--- src/rtl/program_loader.sv ---
// Streams a block of words from a valid/ready source into RAM through the MAR/bus strobes.
// Define LOADER_VERIFY_EN to add a read-back compare state with a sticky err flag.
module program_loader #(
  parameter int unsigned DATA_W = 8,
  parameter int unsigned ADDR_W = 4
) (
  input  logic              clk,
  input  logic              clr,
  input  logic              load_start,
  input  logic [ADDR_W-1:0] load_base,
  input  logic [ADDR_W:0]   load_len,
  input  logic              abort,
  input  logic              in_valid,
  input  logic [DATA_W-1:0] in_data,
  output logic              in_ready,
  output logic              pmode,
  output logic [ADDR_W-1:0] mar_addr,
  output logic              mar_load,
  output logic [DATA_W-1:0] bus_out,
  output logic              bus_oe,
  output logic              ram_we,
  input  logic [DATA_W-1:0] bus_in,
  output logic              ram_oe,
  output logic              busy,
  output logic              done,
  output logic              err
);

  localparam int unsigned CNT_W = ADDR_W + 1;

  typedef enum logic [2:0] {
    S_IDLE     = 3'd0,
    S_SETADDR  = 3'd1,
    S_WAITDATA = 3'd2,
    S_WRITE    = 3'd3,
`ifdef LOADER_VERIFY_EN
    S_READBK   = 3'd4,
`endif
    S_DONE     = 3'd5
  } state_e;

  state_e            state_q, state_d;
  logic [ADDR_W-1:0] addr_q, addr_d;
  logic [CNT_W-1:0]  cnt_q, cnt_d;
  logic [DATA_W-1:0] data_q, data_d;
  logic              next_word;
  logic              in_prog_d;

  logic              in_ready_q, in_ready_d;
  logic              pmode_q, pmode_d;
  logic [ADDR_W-1:0] mar_addr_q, mar_addr_d;
  logic              mar_load_q, mar_load_d;
  logic [DATA_W-1:0] bus_out_q, bus_out_d;
  logic              bus_oe_q, bus_oe_d;
  logic              ram_we_q, ram_we_d;
  logic              busy_q, busy_d;
  logic              done_q, done_d;
`ifdef LOADER_VERIFY_EN
  logic              ram_oe_q, ram_oe_d;
  logic              err_q, err_d;
`endif

  // Next state, datapath, and next value of every registered output.
  always_comb begin
    state_d   = state_q;
    addr_d    = addr_q;
    cnt_d     = cnt_q;
    data_d    = data_q;
    next_word = 1'b0;
`ifdef LOADER_VERIFY_EN
    err_d     = err_q;
`endif

    case (state_q)
      S_IDLE: begin
        if (load_start) begin
          addr_d  = load_base;
          cnt_d   = load_len;
`ifdef LOADER_VERIFY_EN
          err_d   = 1'b0;
`endif
          state_d = (load_len == '0) ? S_DONE : S_SETADDR;
        end
      end
      S_SETADDR: state_d = S_WAITDATA;
      S_WAITDATA: begin
        if (in_valid && in_ready_q) begin
          data_d  = in_data;
          state_d = S_WRITE;
        end
      end
      S_WRITE: begin
`ifdef LOADER_VERIFY_EN
        state_d = S_READBK;
`else
        next_word = 1'b1;
`endif
      end
`ifdef LOADER_VERIFY_EN
      S_READBK: begin
        if (bus_in != data_q) err_d = 1'b1;
        next_word = 1'b1;
      end
`endif
      S_DONE:  state_d = S_IDLE;
      default: state_d = S_IDLE;
    endcase

    // Address wraps naturally at DEPTH through the ADDR_W-bit add.
    if (next_word) begin
      cnt_d = cnt_q - CNT_W'(1);
      if (cnt_q == CNT_W'(1)) begin
        state_d = S_DONE;
      end else begin
        addr_d  = addr_q + ADDR_W'(1);
        state_d = S_SETADDR;
      end
    end

    // Abort overrides every transition, including a same-cycle data transfer.
    if (abort && (state_q != S_IDLE)) state_d = S_IDLE;

    in_prog_d  = (state_d != S_IDLE) && (state_d != S_DONE);
    pmode_d    = in_prog_d;
    busy_d     = in_prog_d;
    done_d     = (state_d == S_DONE);
    in_ready_d = (state_d == S_WAITDATA);
    mar_load_d = (state_d == S_SETADDR);
    mar_addr_d = (state_d == S_SETADDR) ? addr_d : '0;
    bus_oe_d   = (state_d == S_WRITE);
    ram_we_d   = (state_d == S_WRITE);
    bus_out_d  = (state_d == S_WRITE) ? data_d : '0;
`ifdef LOADER_VERIFY_EN
    ram_oe_d   = (state_d == S_READBK);
`endif
  end

  always_ff @(posedge clk or posedge clr) begin
    if (clr) begin
      state_q    <= S_IDLE;
      addr_q     <= '0;
      cnt_q      <= '0;
      data_q     <= '0;
      in_ready_q <= 1'b0;
      pmode_q    <= 1'b0;
      mar_addr_q <= '0;
      mar_load_q <= 1'b0;
      bus_out_q  <= '0;
      bus_oe_q   <= 1'b0;
      ram_we_q   <= 1'b0;
      busy_q     <= 1'b0;
      done_q     <= 1'b0;
`ifdef LOADER_VERIFY_EN
      ram_oe_q   <= 1'b0;
      err_q      <= 1'b0;
`endif
    end else begin
      state_q    <= state_d;
      addr_q     <= addr_d;
      cnt_q      <= cnt_d;
      data_q     <= data_d;
      in_ready_q <= in_ready_d;
      pmode_q    <= pmode_d;
      mar_addr_q <= mar_addr_d;
      mar_load_q <= mar_load_d;
      bus_out_q  <= bus_out_d;
      bus_oe_q   <= bus_oe_d;
      ram_we_q   <= ram_we_d;
      busy_q     <= busy_d;
      done_q     <= done_d;
`ifdef LOADER_VERIFY_EN
      ram_oe_q   <= ram_oe_d;
      err_q      <= err_d;
`endif
    end
  end

  assign in_ready = in_ready_q;
  assign pmode    = pmode_q;
  assign mar_addr = mar_addr_q;
  assign mar_load = mar_load_q;
  assign bus_out  = bus_out_q;
  assign bus_oe   = bus_oe_q;
  assign ram_we   = ram_we_q;
  assign busy     = busy_q;
  assign done     = done_q;

`ifdef LOADER_VERIFY_EN
  assign ram_oe = ram_oe_q;
  assign err    = err_q;
`else
  // Read-back path absent: bus_in is intentionally ignored.
  logic unused_bus_in;
  assign unused_bus_in = ^bus_in;
  assign ram_oe        = 1'b0;
  assign err           = 1'b0;
`endif

endmodule

--- config.mk ---
export PLATFORM = ihp-sg13g2
export DESIGN_NAME = program_loader
export DESIGN_NICKNAME = d
export VERILOG_FILES = /design/src/rtl/program_loader.sv
export SDC_FILE = /design/constraint.sdc
export NUM_CORES = 1
export LEC_CHECK = 0
export BUFFER_PORTS_ARGS = -buffer_cell sg13g2_buf_2
export CAP_MARGIN = 20
export CORE_MARGIN = 20
export CORE_UTILIZATION = 50
export CTS_BUF_LIST = sg13g2_buf_2 sg13g2_buf_4 sg13g2_buf_8
export DETAILED_ROUTE_END_ITERATION = 10
export GPL_ROUTABILITY_DRIVEN = 0
export PLACE_DENSITY_LB_ADDON = 0.15
export SYNTH_ARGS = -nofsm -noshare
export SYNTH_HDL_FRONTEND = slang
export SYNTH_SLANG_ARGS = --single-unit
--- constraint.sdc ---
create_clock -name clk -period 1.42 [get_ports clk]
set_input_delay 0.213 -clock clk [delete_from_list [all_inputs] [get_ports clk]]
set_output_delay 0.213 -clock clk [all_outputs]
set_load 0.02 [all_outputs]
--- ihp-sg13g2_excerpts/config.mk ---
# Excerpt of ihp-sg13g2/config.mk
# The design's config.mk overrides what is set with ?=.
export DONT_USE_CELLS += \
sg13g2_lgcp_1 \
sg13g2_sighold \
sg13g2_slgcp_1 \
sg13g2_dfrbp_2
export MIN_ROUTING_LAYER    ?= Metal2
export MAX_ROUTING_LAYER    ?= Metal5
--- ihp-sg13g2_excerpts/tech.lef ---
# Excerpt of ihp-sg13g2/lef/sg13g2_tech.lef
LAYER Metal1
  TYPE ROUTING ;
  DIRECTION HORIZONTAL ;
  PITCH 0.42 ;
  WIDTH 0.16 ;
END Metal1
LAYER Metal2
  TYPE ROUTING ;
  DIRECTION VERTICAL ;
  PITCH 0.48 ;
  WIDTH 0.20 ;
END Metal2
LAYER Metal3
  TYPE ROUTING ;
  DIRECTION HORIZONTAL ;
  PITCH 0.42 ;
  WIDTH 0.20 ;
END Metal3
LAYER Metal4
  TYPE ROUTING ;
  DIRECTION VERTICAL ;
  PITCH 0.48 ;
  WIDTH 0.20 ;
END Metal4
LAYER Metal5
  TYPE ROUTING ;
  DIRECTION HORIZONTAL ;
  PITCH 0.42 ;
  WIDTH 0.20 ;
END Metal5
# Excerpt of ihp-sg13g2/lef/sg13g2_stdcell.lef
SITE CoreSite
  CLASS CORE ;
  SIZE 0.48 BY 3.78 ;
END CoreSite
--- ihp-sg13g2_excerpts/setRC.tcl ---
# Excerpt of ihp-sg13g2/setRC.tcl
# Resistance in kohm and capacitance in pF, per um of wire. Final timing uses extracted values instead.
set_layer_rc -layer Metal2 -resistance 2.53519E-03 -capacitance 1.69121E-04
set_layer_rc -layer Metal3 -resistance 1.54329E-03 -capacitance 1.82832E-04
set_layer_rc -layer Metal4 -resistance 6.31424E-04 -capacitance 1.66454E-04
set_layer_rc -layer Metal5 -resistance 6.84051E-04 -capacitance 8.57431E-05
set_wire_rc -signal -resistance 2.07259E-03 -capacitance 1.73072E-04
set_wire_rc -clock -resistance 2.48603E-03 -capacitance 1.44812E-04
--- ihp-sg13g2_excerpts/cells.lib ---
/* An excerpt, not the whole library; the values are those that the flow read. It holds, for a
   selection of cell families, the type with the most instances after synthesis. It also covers part
   of the worst setup path after synthesis. Some of that path's arcs have their delay table, in
   full. Everything else is left out. */
/* ihp-sg13g2/lib/sg13g2_stdcell_typ_1p20V_25C.lib */
library (sg13g2_stdcell_typ_1p20V_25C) {
  delay_model : table_lookup;
  capacitive_load_unit (1,pf);
  leakage_power_unit : "1pW";
  time_unit : "1ns";
  voltage_unit : "1V";
  input_threshold_pct_fall : 50;
  input_threshold_pct_rise : 50;
  nom_temperature : 25;
  nom_voltage : 1.2;
  output_threshold_pct_fall : 50;
  output_threshold_pct_rise : 50;
  slew_lower_threshold_pct_fall : 20;
  slew_lower_threshold_pct_rise : 20;
  slew_upper_threshold_pct_fall : 80;
  slew_upper_threshold_pct_rise : 80;
  operating_conditions (sg13g2_stdcell_typ_1p20V_25C) {
    process : 1;
    temperature : 25;
    voltage : 1.2;
  }
  lu_table_template (TIMING_DELAY_7x7ds1) {
    variable_1 : input_net_transition;
    variable_2 : total_output_net_capacitance;
  }
  cell (sg13g2_a21oi_1) {
    area : 9.072;
    cell_leakage_power : 114.477;
    pin (Y) {
      direction : "output";
      function : "!((A1*A2)+B1)";
      max_capacitance : 0.3;
    }
    pin (A1) {
      direction : "input";
      capacitance : 0.00301392;
      rise_capacitance : 0.00298592;
      fall_capacitance : 0.00304192;
    }
    pin (A2) {
      direction : "input";
      capacitance : 0.00304949;
      rise_capacitance : 0.00309582;
      fall_capacitance : 0.00300316;
    }
    pin (B1) {
      direction : "input";
      capacitance : 0.00287829;
      rise_capacitance : 0.0029488;
      fall_capacitance : 0.00280779;
    }
  }
  cell (sg13g2_and2_1) {
    area : 9.072;
    cell_leakage_power : 137.61;
    pin (X) {
      direction : "output";
      function : "(A*B)";
      max_capacitance : 0.3;
    }
    pin (A) {
      direction : "input";
      capacitance : 0.00254256;
      rise_capacitance : 0.00254437;
      fall_capacitance : 0.00254074;
    }
    pin (B) {
      direction : "input";
      capacitance : 0.00253612;
      rise_capacitance : 0.0025895;
      fall_capacitance : 0.00248274;
    }
  }
  cell (sg13g2_and4_1) {
    area : 14.5152;
    pin (X) {
      direction : "output";
      function : "(A*B*C*D)";
      max_capacitance : 0.3;
      timing () {
        related_pin : "C";
        timing_sense : positive_unate;
        timing_type : combinational;
        cell_rise (TIMING_DELAY_7x7ds1) {
          index_1 ("0.0186, 0.0966, 0.174, 0.3294, 0.6408, 1.263, 2.5074");
          index_2 ("0.001, 0.0234, 0.039, 0.0648, 0.108, 0.18, 0.3");
          values ( \
            "0.135677, 0.218892, 0.264012, 0.336482, 0.456441, 0.65585, 0.988265", \
            "0.163985, 0.247489, 0.292928, 0.36531, 0.48539, 0.684994, 1.01794", \
            "0.185561, 0.270213, 0.315775, 0.388469, 0.508559, 0.708161, 1.04128", \
            "0.219531, 0.307341, 0.353256, 0.42628, 0.546785, 0.74646, 1.07889", \
            "0.270197, 0.363509, 0.410133, 0.483019, 0.603446, 0.803371, 1.13614", \
            "0.337828, 0.445484, 0.495133, 0.56716, 0.688023, 0.887675, 1.21953", \
            "0.431613, 0.562597, 0.6174, 0.694354, 0.817206, 1.01706, 1.35046" \
          );
        }
      }
    }
    pin (A) {
      direction : "input";
      capacitance : 0.00236977;
      rise_capacitance : 0.0023564;
      fall_capacitance : 0.00238314;
    }
    pin (B) {
      direction : "input";
      capacitance : 0.00249579;
      rise_capacitance : 0.00253026;
      fall_capacitance : 0.00246131;
    }
    pin (C) {
      direction : "input";
      capacitance : 0.00249119;
      rise_capacitance : 0.00253497;
      fall_capacitance : 0.00244741;
    }
    pin (D) {
      direction : "input";
      capacitance : 0.00249915;
      rise_capacitance : 0.00255237;
      fall_capacitance : 0.00244592;
    }
  }
  cell (sg13g2_dfrbpq_1) {
    area : 48.9888;
    cell_leakage_power : 510.516;
    pin (Q) {
      direction : "output";
      function : "IQ";
      max_capacitance : 0.3;
      timing () {
        related_pin : "CLK";
        timing_sense : non_unate;
        timing_type : rising_edge;
        cell_rise (TIMING_DELAY_7x7ds1) {
          index_1 ("0.0186, 0.0966, 0.174, 0.3294, 0.6408, 1.263, 2.5074");
          index_2 ("0.001, 0.0234, 0.039, 0.0648, 0.108, 0.18, 0.3");
          values ( \
            "0.156312, 0.221556, 0.264872, 0.336742, 0.456284, 0.655461, 0.98727", \
            "0.193883, 0.259702, 0.303134, 0.374646, 0.494267, 0.693571, 1.02603", \
            "0.219552, 0.28525, 0.328671, 0.400172, 0.519756, 0.718981, 1.05283", \
            "0.258003, 0.323679, 0.367198, 0.438686, 0.558207, 0.75734, 1.0894", \
            "0.313349, 0.378983, 0.422406, 0.494019, 0.613563, 0.812697, 1.14462", \
            "0.389671, 0.455303, 0.498808, 0.570266, 0.689911, 0.889149, 1.22102", \
            "0.492522, 0.55849, 0.601935, 0.673454, 0.793027, 0.992345, 1.32417" \
          );
        }
      }
    }
    pin (CLK) {
      direction : "input";
      capacitance : 0.00276968;
      rise_capacitance : 0.00296935;
      fall_capacitance : 0.00253673;
    }
    pin (D) {
      direction : "input";
      capacitance : 0.00141962;
      rise_capacitance : 0.00140953;
      fall_capacitance : 0.00142972;
    }
    pin (RESET_B) {
      direction : "input";
      capacitance : 0.00508666;
      rise_capacitance : 0.00509659;
      fall_capacitance : 0.00507838;
    }
    ff (IQ,IQN) {
      clear : "RESET_B'";
      clocked_on : "CLK";
      next_state : "D";
    }
  }
  cell (sg13g2_inv_1) {
    area : 5.4432;
    cell_leakage_power : 63.0032;
    pin (Y) {
      direction : "output";
      function : "!(A)";
      max_capacitance : 0.3;
    }
    pin (A) {
      direction : "input";
      capacitance : 0.00286745;
      rise_capacitance : 0.0029192;
      fall_capacitance : 0.00281571;
    }
  }
  cell (sg13g2_nand3b_1) {
    area : 12.7008;
    pin (Y) {
      direction : "output";
      function : "!(!A_N*B*C)";
      max_capacitance : 0.3;
      timing () {
        related_pin : "A_N";
        timing_sense : positive_unate;
        timing_type : combinational;
        cell_rise (TIMING_DELAY_7x7ds1) {
          index_1 ("0.0186, 0.0966, 0.174, 0.3294, 0.6408, 1.263, 2.5074");
          index_2 ("0.001, 0.0234, 0.039, 0.0648, 0.108, 0.18, 0.3");
          values ( \
            "0.0549079, 0.1195, 0.162832, 0.234508, 0.354152, 0.553448, 0.885461", \
            "0.088347, 0.153572, 0.19705, 0.268636, 0.388261, 0.587871, 0.919588", \
            "0.109583, 0.17525, 0.218786, 0.290191, 0.409819, 0.609231, 0.94149", \
            "0.139806, 0.207043, 0.25019, 0.321721, 0.441278, 0.640783, 0.972894", \
            "0.180736, 0.252942, 0.295869, 0.367354, 0.48638, 0.685741, 1.01781", \
            "0.236668, 0.320865, 0.363197, 0.434253, 0.55363, 0.751948, 1.08296", \
            "0.308638, 0.411987, 0.459141, 0.530151, 0.649159, 0.848522, 1.18019" \
          );
        }
      }
    }
    pin (A_N) {
      direction : "input";
      capacitance : 0.00222256;
      rise_capacitance : 0.00225252;
      fall_capacitance : 0.00219259;
    }
    pin (B) {
      direction : "input";
      capacitance : 0.00297309;
      rise_capacitance : 0.00307879;
      fall_capacitance : 0.00286738;
    }
    pin (C) {
      direction : "input";
      capacitance : 0.00298984;
      rise_capacitance : 0.00311115;
      fall_capacitance : 0.00286853;
    }
  }
}
## Word-level counts from Yosys, hierarchy flattened

Cells that the tools add are included.

- Register bits after elaboration: 37
- Bits in latches: 0
- Bits in writable memories: 0
- Bits in read-only memories: 0
- Input port bits: 30
- Output and inout bits: 21
- Word-level logic and storage cells: 51
- Memories: 0

- Add/subtract/negate cells: 2
- Multiply operators: 0
- Divide/modulo/power cells: 0
- Order comparisons: 0
- Eq/ne operators: 9
- Shift operators: 0
- Muxes and demuxes: 19
- Bitwise operators: 0
- Reduce and logical (&&, ||, !) cells: 10

Operator list:

| operator | number |
|---|---|
| 8-bit 2-to-1 mux | 3 |
| 4-bit 2-to-1 mux | 5 |
| 3-bit 2-to-1 mux | 6 |
| 5-bit 2-to-1 mux | 3 |
| 3-bit by 2-bit equality test with 1-bit output (second input constant) | 4 |
| 3-bit one-hot mux with 4 select lines | 1 |
| 3-bit by 1-bit equality test with 1-bit output (second input constant) | 2 |
| 3-bit nonzero test | 2 |
| 5-bit by 1-bit equality test with 1-bit output (second input constant) | 1 |
| 5-bit logical NOT | 1 |
| 5-bit by 1-bit subtractor with 5-bit output (second input constant) | 1 |
| 4-bit by 1-bit adder with 4-bit output (second input constant) | 1 |
| 2-bit nonzero test | 2 |
| 3-bit equality test (second input constant) | 1 |
| 1-bit logical AND | 3 |
| 3-bit logical NOT | 1 |
| 3-bit != test (second input constant) | 1 |
| 2-bit AND reduction | 1 |
| 1-bit 2-to-1 mux | 1 |

## Longest topological paths before layout

- Word-level depth: 8
- Gate-level depth with buffers: 6

## Worst setup path after synthesis

OpenSTA, ideal clock, no wires.

- Path type: reg2reg
- Start: register, netlist name done
- End: register mar_addr_q[2] (netlist: mar_addr[2])
- Arrival time: 0.997 ns
- Required time: 1.300 ns
- Path slack: 0.303 ns
- Stages on the path, launching flop included: 7
- Clock period less this slack: 1.117 ns
- Path through: dfrbpq_1 -> nand3b_1 -> buf_1 -> buf_1 -> nor2_1 -> a22oi_1 -> and4_1

RTL lines:

| what | line | text |
|---|---|---|
| to (signal assigned) | 164 | `mar_addr_q <= mar_addr_d;` |
| to (decl) | 51 | `logic [ADDR_W-1:0] mar_addr_q, mar_addr_d;` |

## Final worst setup path

- Start: register state_q[0]
- End: register mar_addr_q[3] (netlist: mar_addr[3])

- Word-level cells in the longest chain between the ends: 6
- Elaborated cells on any way between the ends: 17
- Those cells by class: 4 x eq/ne; 10 x mux; 3 x reduce/logical

RTL lines:

| what | line | text |
|---|---|---|
| from (decl) | 42 | `state_e state_q, state_d;` |
| from (signal assigned) | 158 | `state_q <= state_d;` |
| 3-bit by 2-bit equality test with 1-bit output (tied with other cells) | 74 | `case (state_q)` |
| 3-bit one-hot mux with 4 select lines or 1-bit 2-to-1 mux (tied branches) | 74 |  |
| 3-bit 2-to-1 mux | 110 | `if (next_word) begin` |
| 3-bit 2-to-1 mux | 121 | `if (abort && (state_q != S_IDLE)) state_d = S_IDLE;` |
| 3-bit by 1-bit equality test with 1-bit output | 129 | `mar_addr_d = (state_d == S_SETADDR) ? addr_d : '0;` |
| 4-bit 2-to-1 mux (*) | 129 |  |
| named net mar_addr_d[3] | 51 |  |

Mark *: on every way through the listed nets, which the timed path passes. The rest lies on a longest branch.
A chain may end at the register's enable or synchronous reset.

## Cells and area after synthesis, for the excerpt's cell types

Instances and area:

| cell type | number | area (um2) |
|---|---|---|
| dfrbpq_1 | 28 | 1371.7 |
| and2_1 | 12 | 108.9 |
| a21oi_1 | 10 | 90.7 |
| inv_1 | 9 | 49.0 |
| and4_1 | 4 | 58.1 |
| nand3b_1 | 2 | 25.4 |
| types not in the excerpt (24) | 76 | 754.6 |
| all cells | 141 | 2458.3 |

## Cell delays on the worst setup path before layout

OpenSTA, ideal clock, no wires.

- Path type: reg2reg
- Clock arrival at the launching flip-flop: 0.0000 ns

Arc by arc:

| cell type | arc | edge in and out | input slew (ns) | fanout | output load (pF) | arc delay (ns) |
|---|---|---|---|---|---|---|
| dfrbpq_1 | CLK to Q | rise to rise | 0.0000 | 8 | 0.0429 | 0.2665 |
| nand3b_1 | A_N to Y | rise to rise | 0.1811 | 1 | 0.0023 | 0.1148 |
| buf_1 | A to X | rise to rise | 0.0436 | 7 | 0.0220 | 0.1221 |
| buf_1 | A to X | rise to rise | 0.0983 | 10 | 0.0342 | 0.1798 |
| nor2_1 | A to Y | rise to fall | 0.1474 | 1 | 0.0030 | 0.0687 |
| a22oi_1 | B2 to Y | fall to rise | 0.0440 | 2 | 0.0051 | 0.0827 |
| and4_1 | C to X | rise to rise | 0.0881 | 1 | 0.0014 | 0.1624 |

- Arrival time: 0.9971 ns
- Required time: 1.2997 ns
- Path slack: 0.3026 ns

==> reports/summary.txt <==
Final worst path period share -> 88.35%
Startpoint Class -> flip-flop
# DRC -> 0
Post-Route WL -> 4474 um
Total core area -> 4473 sq um
Setup WS post-layout -> 0.1655 ns
CTS resizes -> 0
Wire length of the first global-routing pass -> 7113 um
DPL Wire Length -> 3650 um
Slowest stage delay, CP -> 0.27 ns
Hold_ws -> 0.1612 ns
Initial core utilization -> 54.97%
Multi-input logic area -> 938.0 sq um
CTS H-tree depth -> 2
DR WL/cell -> 23.67 um
Max_cap viols -> 0
Tap Cells -> 0
Vias per inst -> 6.053
Dpl cell area -> 2832 sq um
Avg Cell Area, Syn -> 17.44 sq um
Vias in the first global route -> 1126
Routed Antenna Nets -> 0
Max Buffers Root-to-Sink -> 2
Worst Path Arrival -> 1.34 ns
Tmin final -> 1.255 ns
TritonCTS Buffers -> 5
Mapped cell area -> 2459 sq um
Share of cells above drive strength 1 -> 25.93%
Slew Limit Fails -> 0
Clock skew -> 0.005905 ns
Relative slew slack -> 86.91%
I/O pin count -> 51
Sequential Area -> 1372 sq um
Final hold violation count -> 0
Postcts setup bufs -> 0
GRT Resource Usage Total -> 5.298%
Status -> finished, final reports clean
RSZ-0062 raised after global routing -> no
Final setup vio count -> 0
DRT iter0 DRCs -> 96
Worst R2R End -> mar_addr[3]
Root buffer cell -> buf_4
R2R Path Start -> state_q[0]
Synth cell types -> 30
Initial antenna violation count -> 0
Fin area -> 2905 sq um
Height of the chip -> 110.1 um
CP Launch Point -> state_q[0]
Setup TNS Final -> 0 ns
Fmax -> 797.1 MHz
Leakage -> 112.2 nW
CP Cell Sequence -> nand3b_1 -> buf_1 -> buf_2 -> nor3_1 -> a22oi_1 -> and4_1
Register area share after synthesis -> 55.80%
Worst hold path type -> input pin to flip-flop
Largest net degree at the start of global routing -> 9
Hold path depth -> 2
Worst Path Required -> 1.50 ns
Worst Setup EP -> mar_addr[3]
Die Width -> 110.1 um
TritonCTS clock tree -> built
Crit path max fanout -> 8
Critical path class -> flip-flop to flip-flop
GRT overflow -> 0
Clk sinks -> 28
Flops & latches, synth -> 28
R2R setup slack -> 0.17 ns
Die area -> 12130 sq um
CP endpoint kind -> flip-flop
PortBufs -> 40
Yosys warns -> 1
Total number of vias -> 1144
Worst-Skew Late Latency -> 0.20 ns
Placement Setup Slack -> 0.2085 ns
Fill cells -> 235
Clock-pin slew on the worst setup and hold paths -> 0.05 ns
N_diodes -> 0
Core Rows -> 17
Worst Tran Pin Value -> 0.3282 ns
Slowest library cell on the worst path -> dfrbpq_1
P per Cell Area -> 840.8 nW/um^2
Nets@finish -> 221
R2R cell count -> 6
Syn-to-layout area delta -> 18.15%
Max-fanout violation count -> 0
Total power -> 2.442 mW
Drt first pass iters -> 4
VDD IR max -> 6258 uV
Cells after synthesis -> 141
Hold buffers post-CTS -> 0
-- worst min-delay path by stage --
stage                    start          to  slack (ns)
floorplan                abort  state_q[1]        0.28
global placement      cnt_q[2]    cnt_q[2]        0.31
detailed placement    cnt_q[2]    cnt_q[2]        0.33
CTS                 in_data[5]  bus_out[5]        0.16
global route        in_data[5]  bus_out[5]        0.15
finish              in_data[5]  bus_out[5]        0.16
-- registers in the layout, summed over array words and instances, names as in the netlist, 2 cells and up --
| register | count |
|---|---|
| addr_q | 4 |
| bus_out | 8 |
| cnt_q | 5 |
| mar_addr | 4 |
| state_q | 2 |
-- cell usage after synthesis --
| cell type | number | area (sq um) |
|---|---|---|
| nor3_1 | 6 | 54.43 |
| buf_4 | 1 | 14.52 |
| or4_1 | 1 | 14.52 |
| a21o_1 | 3 | 38.10 |
| nor2b_1 | 6 | 54.43 |
| nor4_2 | 1 | 21.77 |
| a22oi_1 | 5 | 54.24 |
| nand2b_1 | 1 | 9.072 |
| and4_1 | 4 | 58.06 |
| o21ai_1 | 5 | 45.36 |
| or2_1 | 1 | 9.072 |
| nor4_1 | 2 | 21.77 |
| xor2_1 | 1 | 14.52 |
| nand3b_1 | 2 | 25.40 |
| inv_1 | 9 | 48.99 |
| and3_1 | 3 | 38.10 |
| nand3_1 | 7 | 63.50 |
| xnor2_1 | 1 | 14.52 |
| tielo | 1 | 7.258 |
| or3_1 | 4 | 50.80 |
| dfrbpq_1 | 28 | 1372 |
| and2_1 | 12 | 108.9 |
| nor2_1 | 6 | 43.55 |
| a21oi_1 | 10 | 90.72 |
| buf_1 | 7 | 50.80 |
| nor3_2 | 1 | 16.33 |
| a221oi_1 | 2 | 29.03 |
| nand2_1 | 7 | 50.80 |
| nand2_2 | 1 | 10.89 |
| buf_2 | 3 | 27.22 |
-- logic make-up after synthesis --
family,after synthesis,synth area share (%)
other,1,0.2952
flip-flops,28,55.80
XOR/XNOR,2,1.181
AND/OR/NAND/NOR,65,26.50
AO/OA/AOI/OAI,25,10.47
buffers and inverters,20,5.757
-- metal layers --
layer,track usage [%],vias to the layer above,wire [um]
Metal1,-,604,-
Metal2,14.26,497,2477
Metal4,0,3,168
Metal3,7.770,40,1798
Metal5,0,-,29
-- layout by cell type (no fill, tap or decap) --
master and count:
a21oi_1 10, dfrbpq_1 28, nand3b_1 2, or2_1 1, nand2b_1 1, or4_1 1
xor2_1 1, a22oi_1 5, and3_1 3, buf_4 5, and2_1 12, buf_2 41
and4_1 4, a221oi_1 2, nand3_1 7, tielo 2, inv_1 9, buf_1 12
nor3_1 6, nor2b_1 6, nor2_1 6, a21o_1 3, nor4_1 2, nor3_2 1
o21ai_1 5, nand2_1 7, nor4_2 1, nand2_2 1, or3_1 4, xnor2_1 1
-- power breakdown --
| part | internal (mW) | switching (mW) |
|---|---|---|
| clock network | 0.130 | 0.155 |
| logic | 0.288 | 0.355 |
| registers | 1.40 | 0.119 |
| total | 1.81 | 0.628 |
-- through the flow --
stage               utilization [%]  instances
floorplan                         -        142
detailed placement            63.33        184
global placement              63.33        184
finish                        64.95        189
CTS                           64.95        189
global route                  64.95        189
-- cell type report --
cell class	instances	share of cell area, %
sequential	28	47.22
multi-input combinational	92	32.29
timing repair buffer	53	15.80
clock buffer	5	2.498
inverter	9	1.686
tie	2	0.4997
-- critical path: cells and delay by family, from the launching register on --
| family | cells | cell delay [ns] |
|---|---|---|
| AOI/OAI and AO/OA | 1 | 0.10 |
| buffers and inverters | 2 | 0.27 |
| DFF | 1 | 0.27 |
| and+or+nand+nor | 3 | 0.49 |
Power figures use the tool's default switching activity.
